File: config.mk
export PLATFORM = ihp-sg13g2
export DESIGN_NAME = piso_frame_serializer
export DESIGN_NICKNAME = d
export VERILOG_FILES = /design/src/rtl/piso_frame_serializer.sv
export SDC_FILE = /design/constraint.sdc
export NUM_CORES = 1
export LEC_CHECK = 0
export BUFFER_PORTS_ARGS = -buffer_cell sg13g2_buf_4
export CAP_MARGIN = 5
export CORE_UTILIZATION = 40
export CTS_CLUSTER_SIZE = 7
export DETAILED_ROUTE_END_ITERATION = 8
export SKIP_CTS_REPAIR_TIMING = 1
export SLEW_MARGIN = 15
export SYNTH_ARGS = -nofsm -noshare
export SYNTH_HDL_FRONTEND = slang
export SYNTH_SLANG_ARGS = --single-unit
File: constraint.sdc
create_clock -name clk -period 1.25 [get_ports clk]
set_clock_uncertainty 0.2 [all_clocks]
set_input_delay 0 -clock clk [delete_from_list [all_inputs] [get_ports clk]]
set_output_delay 0 -clock clk [all_outputs]
set_load 0.05 [all_outputs]
File: src/rtl/piso_frame_serializer.sv
// piso_frame_serializer: parallel-in / serial-out framer feeding a serial
// pattern detector. Words arrive over a valid/ready handshake into a single
// holding register. Bits leave as a registered stream with first/last-bit
// strobes and an optional idle gap between frames.
//
// Optional build macro PISO_FRAME_PARITY_EN: appends one even-parity bit
// (XOR of the data bits) after the data, so a frame is WIDTH+1 bits long.
//
// state | meaning
// IDLE  | no frame on the wire; start one as soon as the hold register is full
// SHIFT | one frame bit per cycle; bit_cnt_q counts the bits still to send
// GAP   | forced idle between frames; gap_cnt_q counts remaining gap cycles

module piso_frame_serializer #(
    parameter int WIDTH      = 8,
    parameter bit MSB_FIRST  = 1'b1,
    parameter int GAP_CYCLES = 0,
    parameter bit IDLE_LEVEL = 1'b0
) (
    input  logic             clk,
    input  logic             rst,
    input  logic [WIDTH-1:0] data_in,
    input  logic             load_valid,
    output logic             load_ready,
    output logic             ser_out,
    output logic             ser_valid,
    output logic             frame_start,
    output logic             frame_end,
    output logic             busy
);

`ifdef PISO_FRAME_PARITY_EN
    localparam int PAR_BITS = 1;
`else
    localparam int PAR_BITS = 0;
`endif
    localparam int FRAME_LEN = WIDTH + PAR_BITS;
    localparam int CNT_W     = $clog2(FRAME_LEN);

    localparam logic [CNT_W-1:0] CNT_LOAD = CNT_W'(FRAME_LEN - 1);
    localparam logic [CNT_W-1:0] CNT_ONE  = CNT_W'(1);
    localparam logic [3:0]       GAP_LOAD = 4'((GAP_CYCLES > 0) ? GAP_CYCLES - 1 : 0);
    localparam bit               HAS_GAP  = (GAP_CYCLES > 0);

    localparam logic [1:0] S_IDLE  = 2'd0;
    localparam logic [1:0] S_SHIFT = 2'd1;
    localparam logic [1:0] S_GAP   = 2'd2;

    logic [1:0]       state_q, state_d;
    logic [WIDTH-1:0] hold_q, hold_d;
    logic             hold_full_q, hold_full_d;
    logic [WIDTH-1:0] shreg_q, shreg_d;
    logic [CNT_W-1:0] bit_cnt_q, bit_cnt_d;
    logic [3:0]       gap_cnt_q, gap_cnt_d;
    logic             ser_out_q, ser_out_d;
    logic             ser_valid_q, ser_valid_d;
    logic             frame_start_q, frame_start_d;
    logic             frame_end_q, frame_end_d;
`ifdef PISO_FRAME_PARITY_EN
    logic             parity_q, parity_d;
`endif

    logic             accept;
    logic             start;
    logic             first_bit;
    logic             next_bit;
    logic [WIDTH-1:0] hold_shifted;
    logic [WIDTH-1:0] shreg_shifted;

    // The holding register can only refill on the edge after it was emptied.
    assign load_ready = !hold_full_q && !rst;
    assign accept     = load_valid && load_ready;

    // The shift register always keeps the next bit to send at the exit end.
    assign first_bit     = MSB_FIRST ? hold_q[WIDTH-1] : hold_q[0];
    assign hold_shifted  = MSB_FIRST ? (hold_q << 1) : (hold_q >> 1);
    assign next_bit      = MSB_FIRST ? shreg_q[WIDTH-1] : shreg_q[0];
    assign shreg_shifted = MSB_FIRST ? (shreg_q << 1) : (shreg_q >> 1);

    // Next-state and next-output logic; outputs default to the idle line.
    always_comb begin
        state_d       = state_q;
        hold_d        = hold_q;
        hold_full_d   = hold_full_q;
        shreg_d       = shreg_q;
        bit_cnt_d     = bit_cnt_q;
        gap_cnt_d     = gap_cnt_q;
        ser_out_d     = IDLE_LEVEL;
        ser_valid_d   = 1'b0;
        frame_start_d = 1'b0;
        frame_end_d   = 1'b0;
`ifdef PISO_FRAME_PARITY_EN
        parity_d      = parity_q;
`endif
        start         = 1'b0;

        if (accept) begin
            hold_d      = data_in;
            hold_full_d = 1'b1;
        end

        case (state_q)
            S_IDLE: begin
                if (hold_full_q) start = 1'b1;
            end
            S_SHIFT: begin
                if (bit_cnt_q != '0) begin
                    ser_valid_d = 1'b1;
`ifdef PISO_FRAME_PARITY_EN
                    ser_out_d   = (bit_cnt_q == CNT_ONE) ? parity_q : next_bit;
`else
                    ser_out_d   = next_bit;
`endif
                    shreg_d     = shreg_shifted;
                    bit_cnt_d   = bit_cnt_q - CNT_ONE;
                    frame_end_d = (bit_cnt_q == CNT_ONE);
                end else if (HAS_GAP) begin
                    state_d   = S_GAP;
                    gap_cnt_d = GAP_LOAD;
                end else if (hold_full_q) begin
                    start = 1'b1;
                end else begin
                    state_d = S_IDLE;
                end
            end
            S_GAP: begin
                if (gap_cnt_q != 4'd0) begin
                    gap_cnt_d = gap_cnt_q - 4'd1;
                end else if (hold_full_q) begin
                    start = 1'b1;
                end else begin
                    state_d = S_IDLE;
                end
            end
            default: state_d = S_IDLE;
        endcase

        // A frame start moves the held word into the shifter and shows bit 0.
        if (start) begin
            state_d       = S_SHIFT;
            hold_full_d   = 1'b0;
            shreg_d       = hold_shifted;
            bit_cnt_d     = CNT_LOAD;
            ser_out_d     = first_bit;
            ser_valid_d   = 1'b1;
            frame_start_d = 1'b1;
`ifdef PISO_FRAME_PARITY_EN
            parity_d      = ^hold_q;
`endif
        end
    end

    // State and output registers; reset aborts any frame and drops the held word.
    always_ff @(posedge clk) begin
        if (rst) begin
            state_q       <= S_IDLE;
            hold_q        <= '0;
            hold_full_q   <= 1'b0;
            shreg_q       <= '0;
            bit_cnt_q     <= '0;
            gap_cnt_q     <= 4'd0;
            ser_out_q     <= IDLE_LEVEL;
            ser_valid_q   <= 1'b0;
            frame_start_q <= 1'b0;
            frame_end_q   <= 1'b0;
`ifdef PISO_FRAME_PARITY_EN
            parity_q      <= 1'b0;
`endif
        end else begin
            state_q       <= state_d;
            hold_q        <= hold_d;
            hold_full_q   <= hold_full_d;
            shreg_q       <= shreg_d;
            bit_cnt_q     <= bit_cnt_d;
            gap_cnt_q     <= gap_cnt_d;
            ser_out_q     <= ser_out_d;
            ser_valid_q   <= ser_valid_d;
            frame_start_q <= frame_start_d;
            frame_end_q   <= frame_end_d;
`ifdef PISO_FRAME_PARITY_EN
            parity_q      <= parity_d;
`endif
        end
    end

    assign ser_out     = ser_out_q;
    assign ser_valid   = ser_valid_q;
    assign frame_start = frame_start_q;
    assign frame_end   = frame_end_q;
    assign busy        = (state_q != S_IDLE) || hold_full_q;

endmodule

== Word level (Yosys, flattened, before mapping) ==
Cells that the tools add are included.
Word-level totals
  word-level logic and storage cells: 63
  bits of input ports: 11
  flip-flop bits (word level): 29
  output and inout port bits: 6
Operators by class
  reduce and logical (&&, ||, !) cells: 17
  muxes and demuxes: 22
  bitwise operators: 3
  $add $sub $neg: 2
  eq/ne operators: 8
Operators with widths (count)
  8-bit 2-to-1 mux: 3
  1-bit 2-to-1 mux: 11
  3-bit 2-to-1 mux: 3
  2-bit 2-to-1 mux: 3
  2-bit inequality test (second input constant): 3
  3-bit inequality test (second input constant): 2
  2-bit one-hot mux with 3 select lines: 1
  3-bit AND reduction: 2
  2-bit nonzero test: 3
  2-bit AND reduction: 2
  4-bit nonzero test: 1
  4-bit by 1-bit subtractor with 4-bit output (second input constant): 1
  3-bit by 1-bit equality test with 1-bit output (second input constant): 1
  1-bit inverter: 3
  1-bit one-hot mux with 3 select lines: 1
  3-bit nonzero test: 1
  3-bit OR reduction: 1
  3-bit by 1-bit subtractor with 3-bit output (second input constant): 1
  2-bit by 1-bit equality test with 1-bit output (second input constant): 1
  2-bit equality test (second input constant): 1
  1-bit logical AND: 2
  1-bit logical NOT: 2
  2-bit logical NOT: 1
  2-bit OR reduction: 1
  1-bit logical OR: 1

== Depth between registers and ports, before layout ==
Gate-level depths: netlist of run 1.
  depth in word-level cells: 5
  mapped depth: 5
  depth with buffers taken out: 3

== Least setup slack after synthesis of run 1 ==
OpenSTA, ideal clock, no wires.
  path kind: register -> register
  start: reg bit_cnt_q[0]
  end: reg shreg_q[2]
  stages on the path, launching flop included: 5
  setup time: 120 ps
  slack: 269 ps
  data arrival time: 661 ps
  path buffers: 1
  required time: 930 ps
  clock period less this slack: 981 ps
  cell sequence: dfrbpq_1 or3_1 buf_4 a221oi_1 nand2b_1
On the way
  longest elaborated chain between the ends: 5
  elaborated cells between the ends (all ways): 7
  classes of those cells: mux (3); reduce/logical (4)
Ends and longest elaborated chain
  start: declaration: RTL line 53  | logic [CNT_W-1:0] bit_cnt_q, bit_cnt_d;
  start signal: assignment: RTL line 174  | bit_cnt_q <= bit_cnt_d;
  3-bit nonzero test *: RTL line 107  | if (bit_cnt_q != '0) begin
  1-bit 2-to-1 mux: RTL line 107
  1-bit one-hot mux with 3 select lines: RTL line 102  | case (state_q)
  2-bit nonzero test (no line)
  2-bit AND reduction (no line)
  end signal: assignment: RTL line 173  | shreg_q <= shreg_d;
  end: declaration: RTL line 52  | logic [WIDTH-1:0] shreg_q, shreg_d;
Mark *: on every way between the ends. The rest lies on a longest branch, timed or not.
A chain may end at the register's enable or synchronous reset.

== Worst setup path in the final report of run 1 ==
  start: reg bit_cnt_q[1]
  end: reg shreg_q[3]
The elaborated chain is that of the path after synthesis.

==> results of run 1 <==
[critical path: cells and delay by family, from the launching register on]
| family | cells | cell delay [ns] |
|---|---|---|
| buf+inv | 2 | 0.24 |
| flops | 1 | 0.24 |
| simple gates | 3 | 0.34 |
[layout make-up]
cell class / instances / area share, %
repair buffers: 42 / 18.7
clock buffers: 5 / 2.64
inverters: 1 / 0.264
tie cells: 24 / 6.33
flip-flops and latches: 24 / 42.7
multi-input cells: 86 / 29.3
[where the power goes]
group | internal (mW) | switching, mW
Combinational | 0.0828 | 0.0910
Sequential | 1.08 | 0.0181
Clock | 0.147 | 0.158
Total | 1.31 | 0.267
[cells in the mapped netlist]
cell	n	share of area, %
nand2_1	25	8.5
dfrbpq_1	24	55
nand2b_1	13	5.5
a21oi_1	12	5.1
a221oi_1	7	4.7
buf_4	6	4.1
nand4_1	6	3.0
nor2_1	5	1.7
nand3_1	3	1.3
o21ai_1	3	1.3
a21o_1	2	1.2
and2_1	2	0.85
buf_1	2	0.68
buf_8	2	2.2
a21oi_2	1	0.68
inv_2	1	0.34
mux2_1	1	0.85
nor2b_1	1	0.42
nor2b_2	1	0.59
nor3_1	1	0.42
nor4_1	1	0.51
or2_1	1	0.42
or3_1	1	0.59
tiehi	1	0.34
[kinds of logic after synthesis]
family,Yosys count,synth area share [%]
buffers and inverters,11,7.28
DFF,24,54.8
muxes,1,0.846
AOI/OAI and AO/OA,25,12.9
other,1,0.338
and+or+nand+nor,60,23.8
[layer usage]
metal / track usage, % / vias to the layer above
Metal4: 0.0407 / 0
Metal1: - / 538
Metal5: 0 / -
Metal2: 10.9 / 379
Metal3: 6.14 / 18
[metrics by stage]
stage | power, mW | hold slack [ns] | area (um2) | std cells
5_1_grt | 1.64 | 0.122 | 2750 | 182
6_report | 1.58 | 0.0964 | 2750 | 182
2_1_floorplan | 1.23 | -0.0958 | 2310 | 145
3_5_place_dp | 1.26 | -0.0421 | 2500 | 165
3_3_place_gp | 1.26 | -0.0478 | 2500 | 165
4_1_cts | 1.56 | -0.248 | 2570 | 170
[worst paths after layout]
check,to
worst max-delay path,shreg_q[3]
worst min-delay path,hold_q[0]
worst max register to register,shreg_q[3]
worst min register to register,hold_q[0]
==> flow_summary.json, run 1 <==
{
  "synth_area_um2": 2140,
  "finalHoldViolCount": 0,
  "routabilityCongestion": 0.476,
  "numClockSinks": 24,
  "peakVddDrop_mv": 8.71,
  "p_leak_nw": 172,
  "top_layer_used": "Metal4",
  "syn_inst": 122,
  "finalCritPeriodShare_pct": 90.4,
  "route.metal4.wl_um": 74,
  "dpl_worst_slack_ns": 0.116,
  "drt_iter0_markers": 75,
  "hold_start": "hold_q[0]",
  "h-tree-depth": 2,
  "metal3WireLength_mm": 1.33,
  "grt_max_degree": 9,
  "worstHoldPathCells": 2,
  "power_density_nw_per_um2": 573,
  "overflow": 0,
  "fin_ws_ns": 0.120,
  "maxSlewViolCount": 0,
  "hold_class": "reg2reg",
  "worstMarginPinSlew_ns": 0.177,
  "cts_made_buffers": 5,
  "path_class": "reg2reg",
  "clock_latency_ns": 0.19,
  "num_rows": 19,
  "dieWidth_um": 108,
  "filler_cell_count": 295,
  "wl_metal2_mm": 1.92,
  "yosysSeqAreaShare_pct": 54.8,
  "first_pass_iters": 4,
  "yosysWarningCount": 1,
  "cts.clk_slew.worst_paths_ns": 0.04,
  "cts_tree": "built",
  "slowest_delay_ns": 0.24,
  "crit_path_end_kind": "flop",
  "ys_types": 24,
  "outcome": "completed",
  "vias": 935,
  "crit_arrival_ns": 1.00,
  "floorplan.initialDensity_pct": 40.9,
  "r2r_slack_ns": 0.12,
  "die_h_um": 108,
  "antenna_found_initial": 0,
  "dpl.hpwl_mm": 2.53,
  "reg2regPathDepth": 5,
  "final_antenna_net_count": 0,
  "grt_use_total_pct": 4.11,
  "seqCellArea_um2": 1180,
  "drt-vias-per-instance": 5.14,
  "largest_reg_flops": 8,
  "start_kind": "flop",
  "die_area_um2": 11700,
  "rsz0062_at_grt": "false",
  "cp_slowest_cell": "dfrbpq_1",
  "crit_start": "bit_cnt_q[1]",
  "wire_per_inst_um": 18.2,
  "num_io_pins": 17,
  "drv_cap": 0,
  "setup_viol": 0,
  "cts_buffer_depth": 2,
  "drcViolationCount": 0,
  "multi_input_area_um2": 806,
  "yosys_register_bits": 24,
  "syn_avg_cell_area_um2": 17.6,
  "utilization_pct": 52.5,
  "fmax_ghz": 0.885,
  "coreArea_um2": 5240,
  "drive_gt1_share_pct": 14.3,
  "n_antenna_cell": 0,
  "layout_min_cycle_time_ns": 1.13,
  "final_common_cell": "nand2_1",
  "drv_fanout": 0,
  "rr_startpoint": "bit_cnt_q[1]",
  "grt_pass1_wl_mm": 5.28,
  "regMostFlops": "hold_q",
  "tap_cells": 0,
  "critical_path.cell_chain": "or3_1, buf_2, buf_1, nand4_1, nand2b_1",
  "final_nets": 195,
  "wirelength_mm": 3.32,
  "slew_headroom_pct": 93.0,
  "area_growth_pct": 28.3,
  "port_buffers": 16,
  "cts-root-buf": "buf_4",
  "final_cell_mix": "nand2_1, dfrbpq_1, tiehi, buf_4, buf_1",
  "grt_pass1_vias": 935,
  "fin_setup_tns_ns": 0,
  "critical_path_required_ns": 1.13,
  "top_regs": "hold_q (8), shreg_q (7), bit_cnt_q (3)",
  "cp_max_fo": 7
}
Power figures use the tool's default switching activity.
==> run 2, diff against run 1 <==
- CELL_PAD_IN_SITES_DETAIL_PLACEMENT: unset -> 1
- CELL_PAD_IN_SITES_GLOBAL_PLACEMENT: unset -> 2
- CORE_UTILIZATION: 40 -> 37
- PLACE_DENSITY_LB_ADDON: unset -> 0.1
==> flow_summary.json, run 2 (same netlist as run 1, synthesis figures left out) <==
{
  "outcome": "completed",
  "path_class": "reg2reg",
  "drv_cap": 0,
  "dpl.hpwl_mm": 2.73,
  "die_h_um": 111,
  "fmax_ghz": 0.831,
  "cts-root-buf": "buf_4",
  "grt_pass1_wl_mm": 5.78,
  "grt_max_degree": 9,
  "cts_buffer_depth": 2,
  "antenna_found_initial": 0,
  "power_density_nw_per_um2": 570,
  "n_antenna_cell": 0,
  "cp_max_fo": 8,
  "p_leak_nw": 166,
  "die_area_um2": 12400,
  "tap_cells": 0,
  "numClockSinks": 24,
  "seqCellArea_um2": 1180,
  "setup_viol": 0,
  "final_common_cell": "nand2_1",
  "vias": 916,
  "num_rows": 19,
  "timing.critical_path.to": "shreg_q[5]",
  "wl_metal2_mm": 2.02,
  "finalCritPeriodShare_pct": 96.3,
  "drcViolationCount": 0,
  "rr_startpoint": "bit_cnt_q[0]",
  "hold_class": "reg2reg",
  "start_kind": "flop",
  "r2r_end": "shreg_q[5]",
  "final_cell_mix": "nand2_1, dfrbpq_1, tiehi, buf_4",
  "dpl_worst_slack_ns": 0.105,
  "fin_setup_tns_ns": 0,
  "clock_latency_ns": 0.19,
  "coreArea_um2": 5450,
  "maxSlewViolCount": 0,
  "floorplan.initialDensity_pct": 39.4,
  "port_buffers": 16,
  "crit_arrival_ns": 1.07,
  "largest_reg_flops": 8,
  "reg2regPathDepth": 4,
  "cts_tree": "built",
  "slew_headroom_pct": 92.8,
  "route.metal4.wl_um": 13,
  "cts.clk_slew.worst_paths_ns": 0.04,
  "dieWidth_um": 111,
  "drt-vias-per-instance": 5.03,
  "utilization_pct": 50.8,
  "area_growth_pct": 29.0,
  "top_regs": "hold_q (8), shreg_q (7), bit_cnt_q (3)",
  "drt_iter0_markers": 67,
  "routabilityCongestion": 0.455,
  "grt_use_total_pct": 4.32,
  "peakVddDrop_mv": 4.60,
  "num_io_pins": 17,
  "h-tree-depth": 2,
  "wire_per_inst_um": 19.8,
  "metal3WireLength_mm": 1.57,
  "grt_pass1_vias": 992,
  "drv_fanout": 0,
  "multi_input_area_um2": 806,
  "final_nets": 195,
  "finalHoldViolCount": 0,
  "crit_start": "bit_cnt_q[0]",
  "rsz0062_at_grt": "false",
  "first_pass_iters": 3,
  "worstMarginPinSlew_ns": 0.182,
  "fin_ws_ns": 0.0461,
  "final_antenna_net_count": 0,
  "crit_path_end_kind": "flop",
  "filler_cell_count": 366,
  "r2r_slack_ns": 0.05,
  "critical_path_required_ns": 1.12,
  "layout_min_cycle_time_ns": 1.20,
  "overflow": 0,
  "wirelength_mm": 3.60,
  "cts_made_buffers": 5,
  "drive_gt1_share_pct": 14.8,
  "regMostFlops": "hold_q"
}
run 2: cell count changes in the layout (fill, tap and decap cells not counted):
cell / change
buf_8: +1
buf_1: -1
run 2: layout make-up:
class                   instances  area share [%]
flip-flops and latches         24            42.5
multi-input cells              86            29.1
inverters                       1           0.262
repair buffers                 42            19.2
tie cells                      24            6.30
clock buffers                   5            2.62
run 2: worst min-delay path by stage:
stage / slack, ns / cells after the start / from / endpoint
2_1_floorplan: -0.1 / 2 / data_in[4] / hold_q[4]
3_3_place_gp: -0.04 / 2 / rst / hold_full_q
3_5_place_dp: -0.04 / 2 / rst / hold_full_q
4_1_cts: -0.25 / 2 / rst / hold_full_q
5_1_grt: 0.13 / 2 / hold_q[3] / hold_q[3]
6_report: 0.11 / 2 / hold_q[5] / hold_q[5]
run 2: metrics by stage:
stage / area, um2 / hold slack, ns / power, mW / std cells
2_1_floorplan: 2310 / -0.0958 / 1.23 / 145
3_3_place_gp: 2530 / -0.0374 / 1.26 / 167
3_5_place_dp: 2530 / -0.0382 / 1.27 / 167
4_1_cts: 2600 / -0.247 / 1.58 / 172
5_1_grt: 2770 / 0.132 / 1.65 / 182
6_report: 2770 / 0.105 / 1.58 / 182
run 2: report_power, final:
group	switching (mW)	internal, mW
clock network	0.157	0.147
logic	0.0957	0.0830
registers	0.0157	1.08
total	0.268	1.31
run 2: metal layers:
layer	vias up	GRT usage, %	part of all wire (%)
Metal5	-	0	0
Metal4	0	0	0.36
Metal3	2	6.87	44
Metal2	378	10.9	56
Metal1	536	-	-
run 2: critical path: stages (launching register included):
cell and delay [ns]:
dfrbpq_1 0.22, or3_1 0.23, buf_2 0.14, a221oi_1 0.19, nand2b_1 0.11
==> run 3, diff against run 2 <==
- PLACE_DENSITY_LB_ADDON: 0.1 -> 0.08
- clock period: 1.25 -> 1.15 ns (I/O delays scaled with it)
==> flow_summary.json, run 3 (same netlist as run 1, synthesis figures left out) <==
{
  "wirelength_mm": 3.76,
  "worstHoldPathCells": 2,
  "critical_path.cell_chain": "or3_1, buf_2, a221oi_1, nand2b_1",
  "p_leak_nw": 163,
  "drcViolationCount": 0,
  "path_class": "reg2reg",
  "wl_metal2_mm": 2.06,
  "n_antenna_cell": 0,
  "maxSlewViolCount": 0,
  "cts_tree": "built",
  "num_io_pins": 17,
  "cts_buffer_depth": 2,
  "fmax_ghz": 0.931,
  "num_rows": 19,
  "seqCellArea_um2": 1180,
  "crit_arrival_ns": 0.95,
  "regMostFlops": "hold_q",
  "slew_headroom_pct": 93.0,
  "drt_iter0_markers": 17,
  "critical_path_required_ns": 1.03,
  "cp_max_fo": 8,
  "route.metal4.wl_um": 43,
  "coreArea_um2": 5450,
  "drive_gt1_share_pct": 15.1,
  "vias": 976,
  "start_kind": "flop",
  "final_nets": 198,
  "cts-root-buf": "buf_4",
  "die_area_um2": 12400,
  "cp_slowest_cell": "dfrbpq_1",
  "area_growth_pct": 29.7,
  "final_common_cell": "nand2_1",
  "drv_fanout": 0,
  "fin_ws_ns": 0.0762,
  "multi_input_area_um2": 806,
  "worstMarginPinSlew_ns": 0.176,
  "grt_use_total_pct": 4.73,
  "numClockSinks": 24,
  "cts_made_buffers": 5,
  "final_antenna_net_count": 0,
  "dpl.hpwl_mm": 2.96,
  "fin_setup_tns_ns": 0,
  "largest_reg_flops": 8,
  "path_buf_inv": 1,
  "die_h_um": 111,
  "finalCritPeriodShare_pct": 93.4,
  "overflow": 0,
  "grt_pass1_wl_mm": 6.15,
  "grt_max_degree": 9,
  "grt_pass1_vias": 1029,
  "h-tree-depth": 2,
  "dieWidth_um": 111,
  "power_density_nw_per_um2": 620,
  "final_cell_mix": "nand2_1, dfrbpq_1, tiehi, buf_4, buf_1",
  "finalHoldViolCount": 0,
  "antenna_found_initial": 0,
  "crit_path_end_kind": "flop",
  "cts.clk_slew.worst_paths_ns": 0.04,
  "path_delay_family": "simple AND/OR/NAND/NOR gates",
  "metal3WireLength_mm": 1.66,
  "hold_class": "reg2reg",
  "place_area_um2": 2540,
  "peakVddDrop_mv": 2.18,
  "reg2regPathDepth": 4,
  "first_pass_iters": 4,
  "tap_cells": 0,
  "rsz0062_at_grt": "false",
  "drt-vias-per-instance": 5.28,
  "port_buffers": 16,
  "layout_min_cycle_time_ns": 1.07,
  "finalInstanceArea_um2": 2780,
  "routabilityCongestion": 0.468,
  "clock_latency_ns": 0.19,
  "worst-path-stages": 4,
  "top_regs": "hold_q (8), shreg_q (7), bit_cnt_q (3)",
  "filler_cell_count": 371,
  "dpl_worst_slack_ns": 0.0887,
  "slowest_delay_ns": 0.19,
  "outcome": "completed",
  "drv_cap": 0,
  "setup_viol": 0,
  "wire_per_inst_um": 20.3,
  "floorplan.initialDensity_pct": 39.4
}
run 3: cell types whose count changed in the layout (fill, tap and decap cells not counted):
cell | previous run | this run
buf_1 | 13 | 15
buf_2 | 2 | 3
buf_4 | 21 | 22
buf_8 | 1 | 0
run 3: final cells by class:
class | instances | share of cell area (%)
flip-flops and latches | 24 | 42.3
multi-input cells | 86 | 29.0
repair buffers | 45 | 19.6
tie cells | 24 | 6.26
clock buffers | 5 | 2.61
inverters | 1 | 0.261
run 3: where the power goes:
part | total, mW | switching [mW] | internal [mW]
registers | 1.19 | 0.0137 | 1.17
logic | 0.202 | 0.110 | 0.0921
clock network | 0.335 | 0.174 | 0.160
total | 1.72 | 0.298 | 1.43
run 3: metal layers:
metal | GRT usage, % | up-vias | part of all wire, %
Metal2 | 11.7 | 423 | 55
Metal5 | 0 | - | 0
Metal3 | 7.74 | 9 | 44
Metal4 | 0 | 0 | 1.1
Metal1 | - | 544 | -
run 3: worst register-to-register path, stage delays in order (launching register included):
cell and delay, ns:
dfrbpq_1 0.19, or3_1 0.16, buf_2 0.12, a221oi_1 0.19
nand2b_1 0.10
run 3: worst paths after layout:
path | startpoint | to | slack [ns]
setup / recovery | bit_cnt_q[1] | shreg_q[4] | 0.08
hold / removal | hold_q[4] | hold_q[4] | 0.10
setup reg to reg | bit_cnt_q[1] | shreg_q[4] | 0.08
hold reg to reg | hold_q[4] | hold_q[4] | 0.10
run 3: metrics by stage:
| step | cells | total power, mW | hold slack [ns] | utilization, % |
|---|---|---|---|---|
| after floorplan | 145 | 1.33 | -0.0958 | - |
| after global placement | 170 | 1.37 | -0.0306 | 46.6 |
| after detailed placement | 170 | 1.38 | -0.0276 | 46.6 |
| after CTS | 175 | 1.72 | -0.240 | 47.9 |
| after global routing | 185 | 1.80 | 0.126 | 51.1 |
| final | 185 | 1.72 | 0.102 | 51.1 |
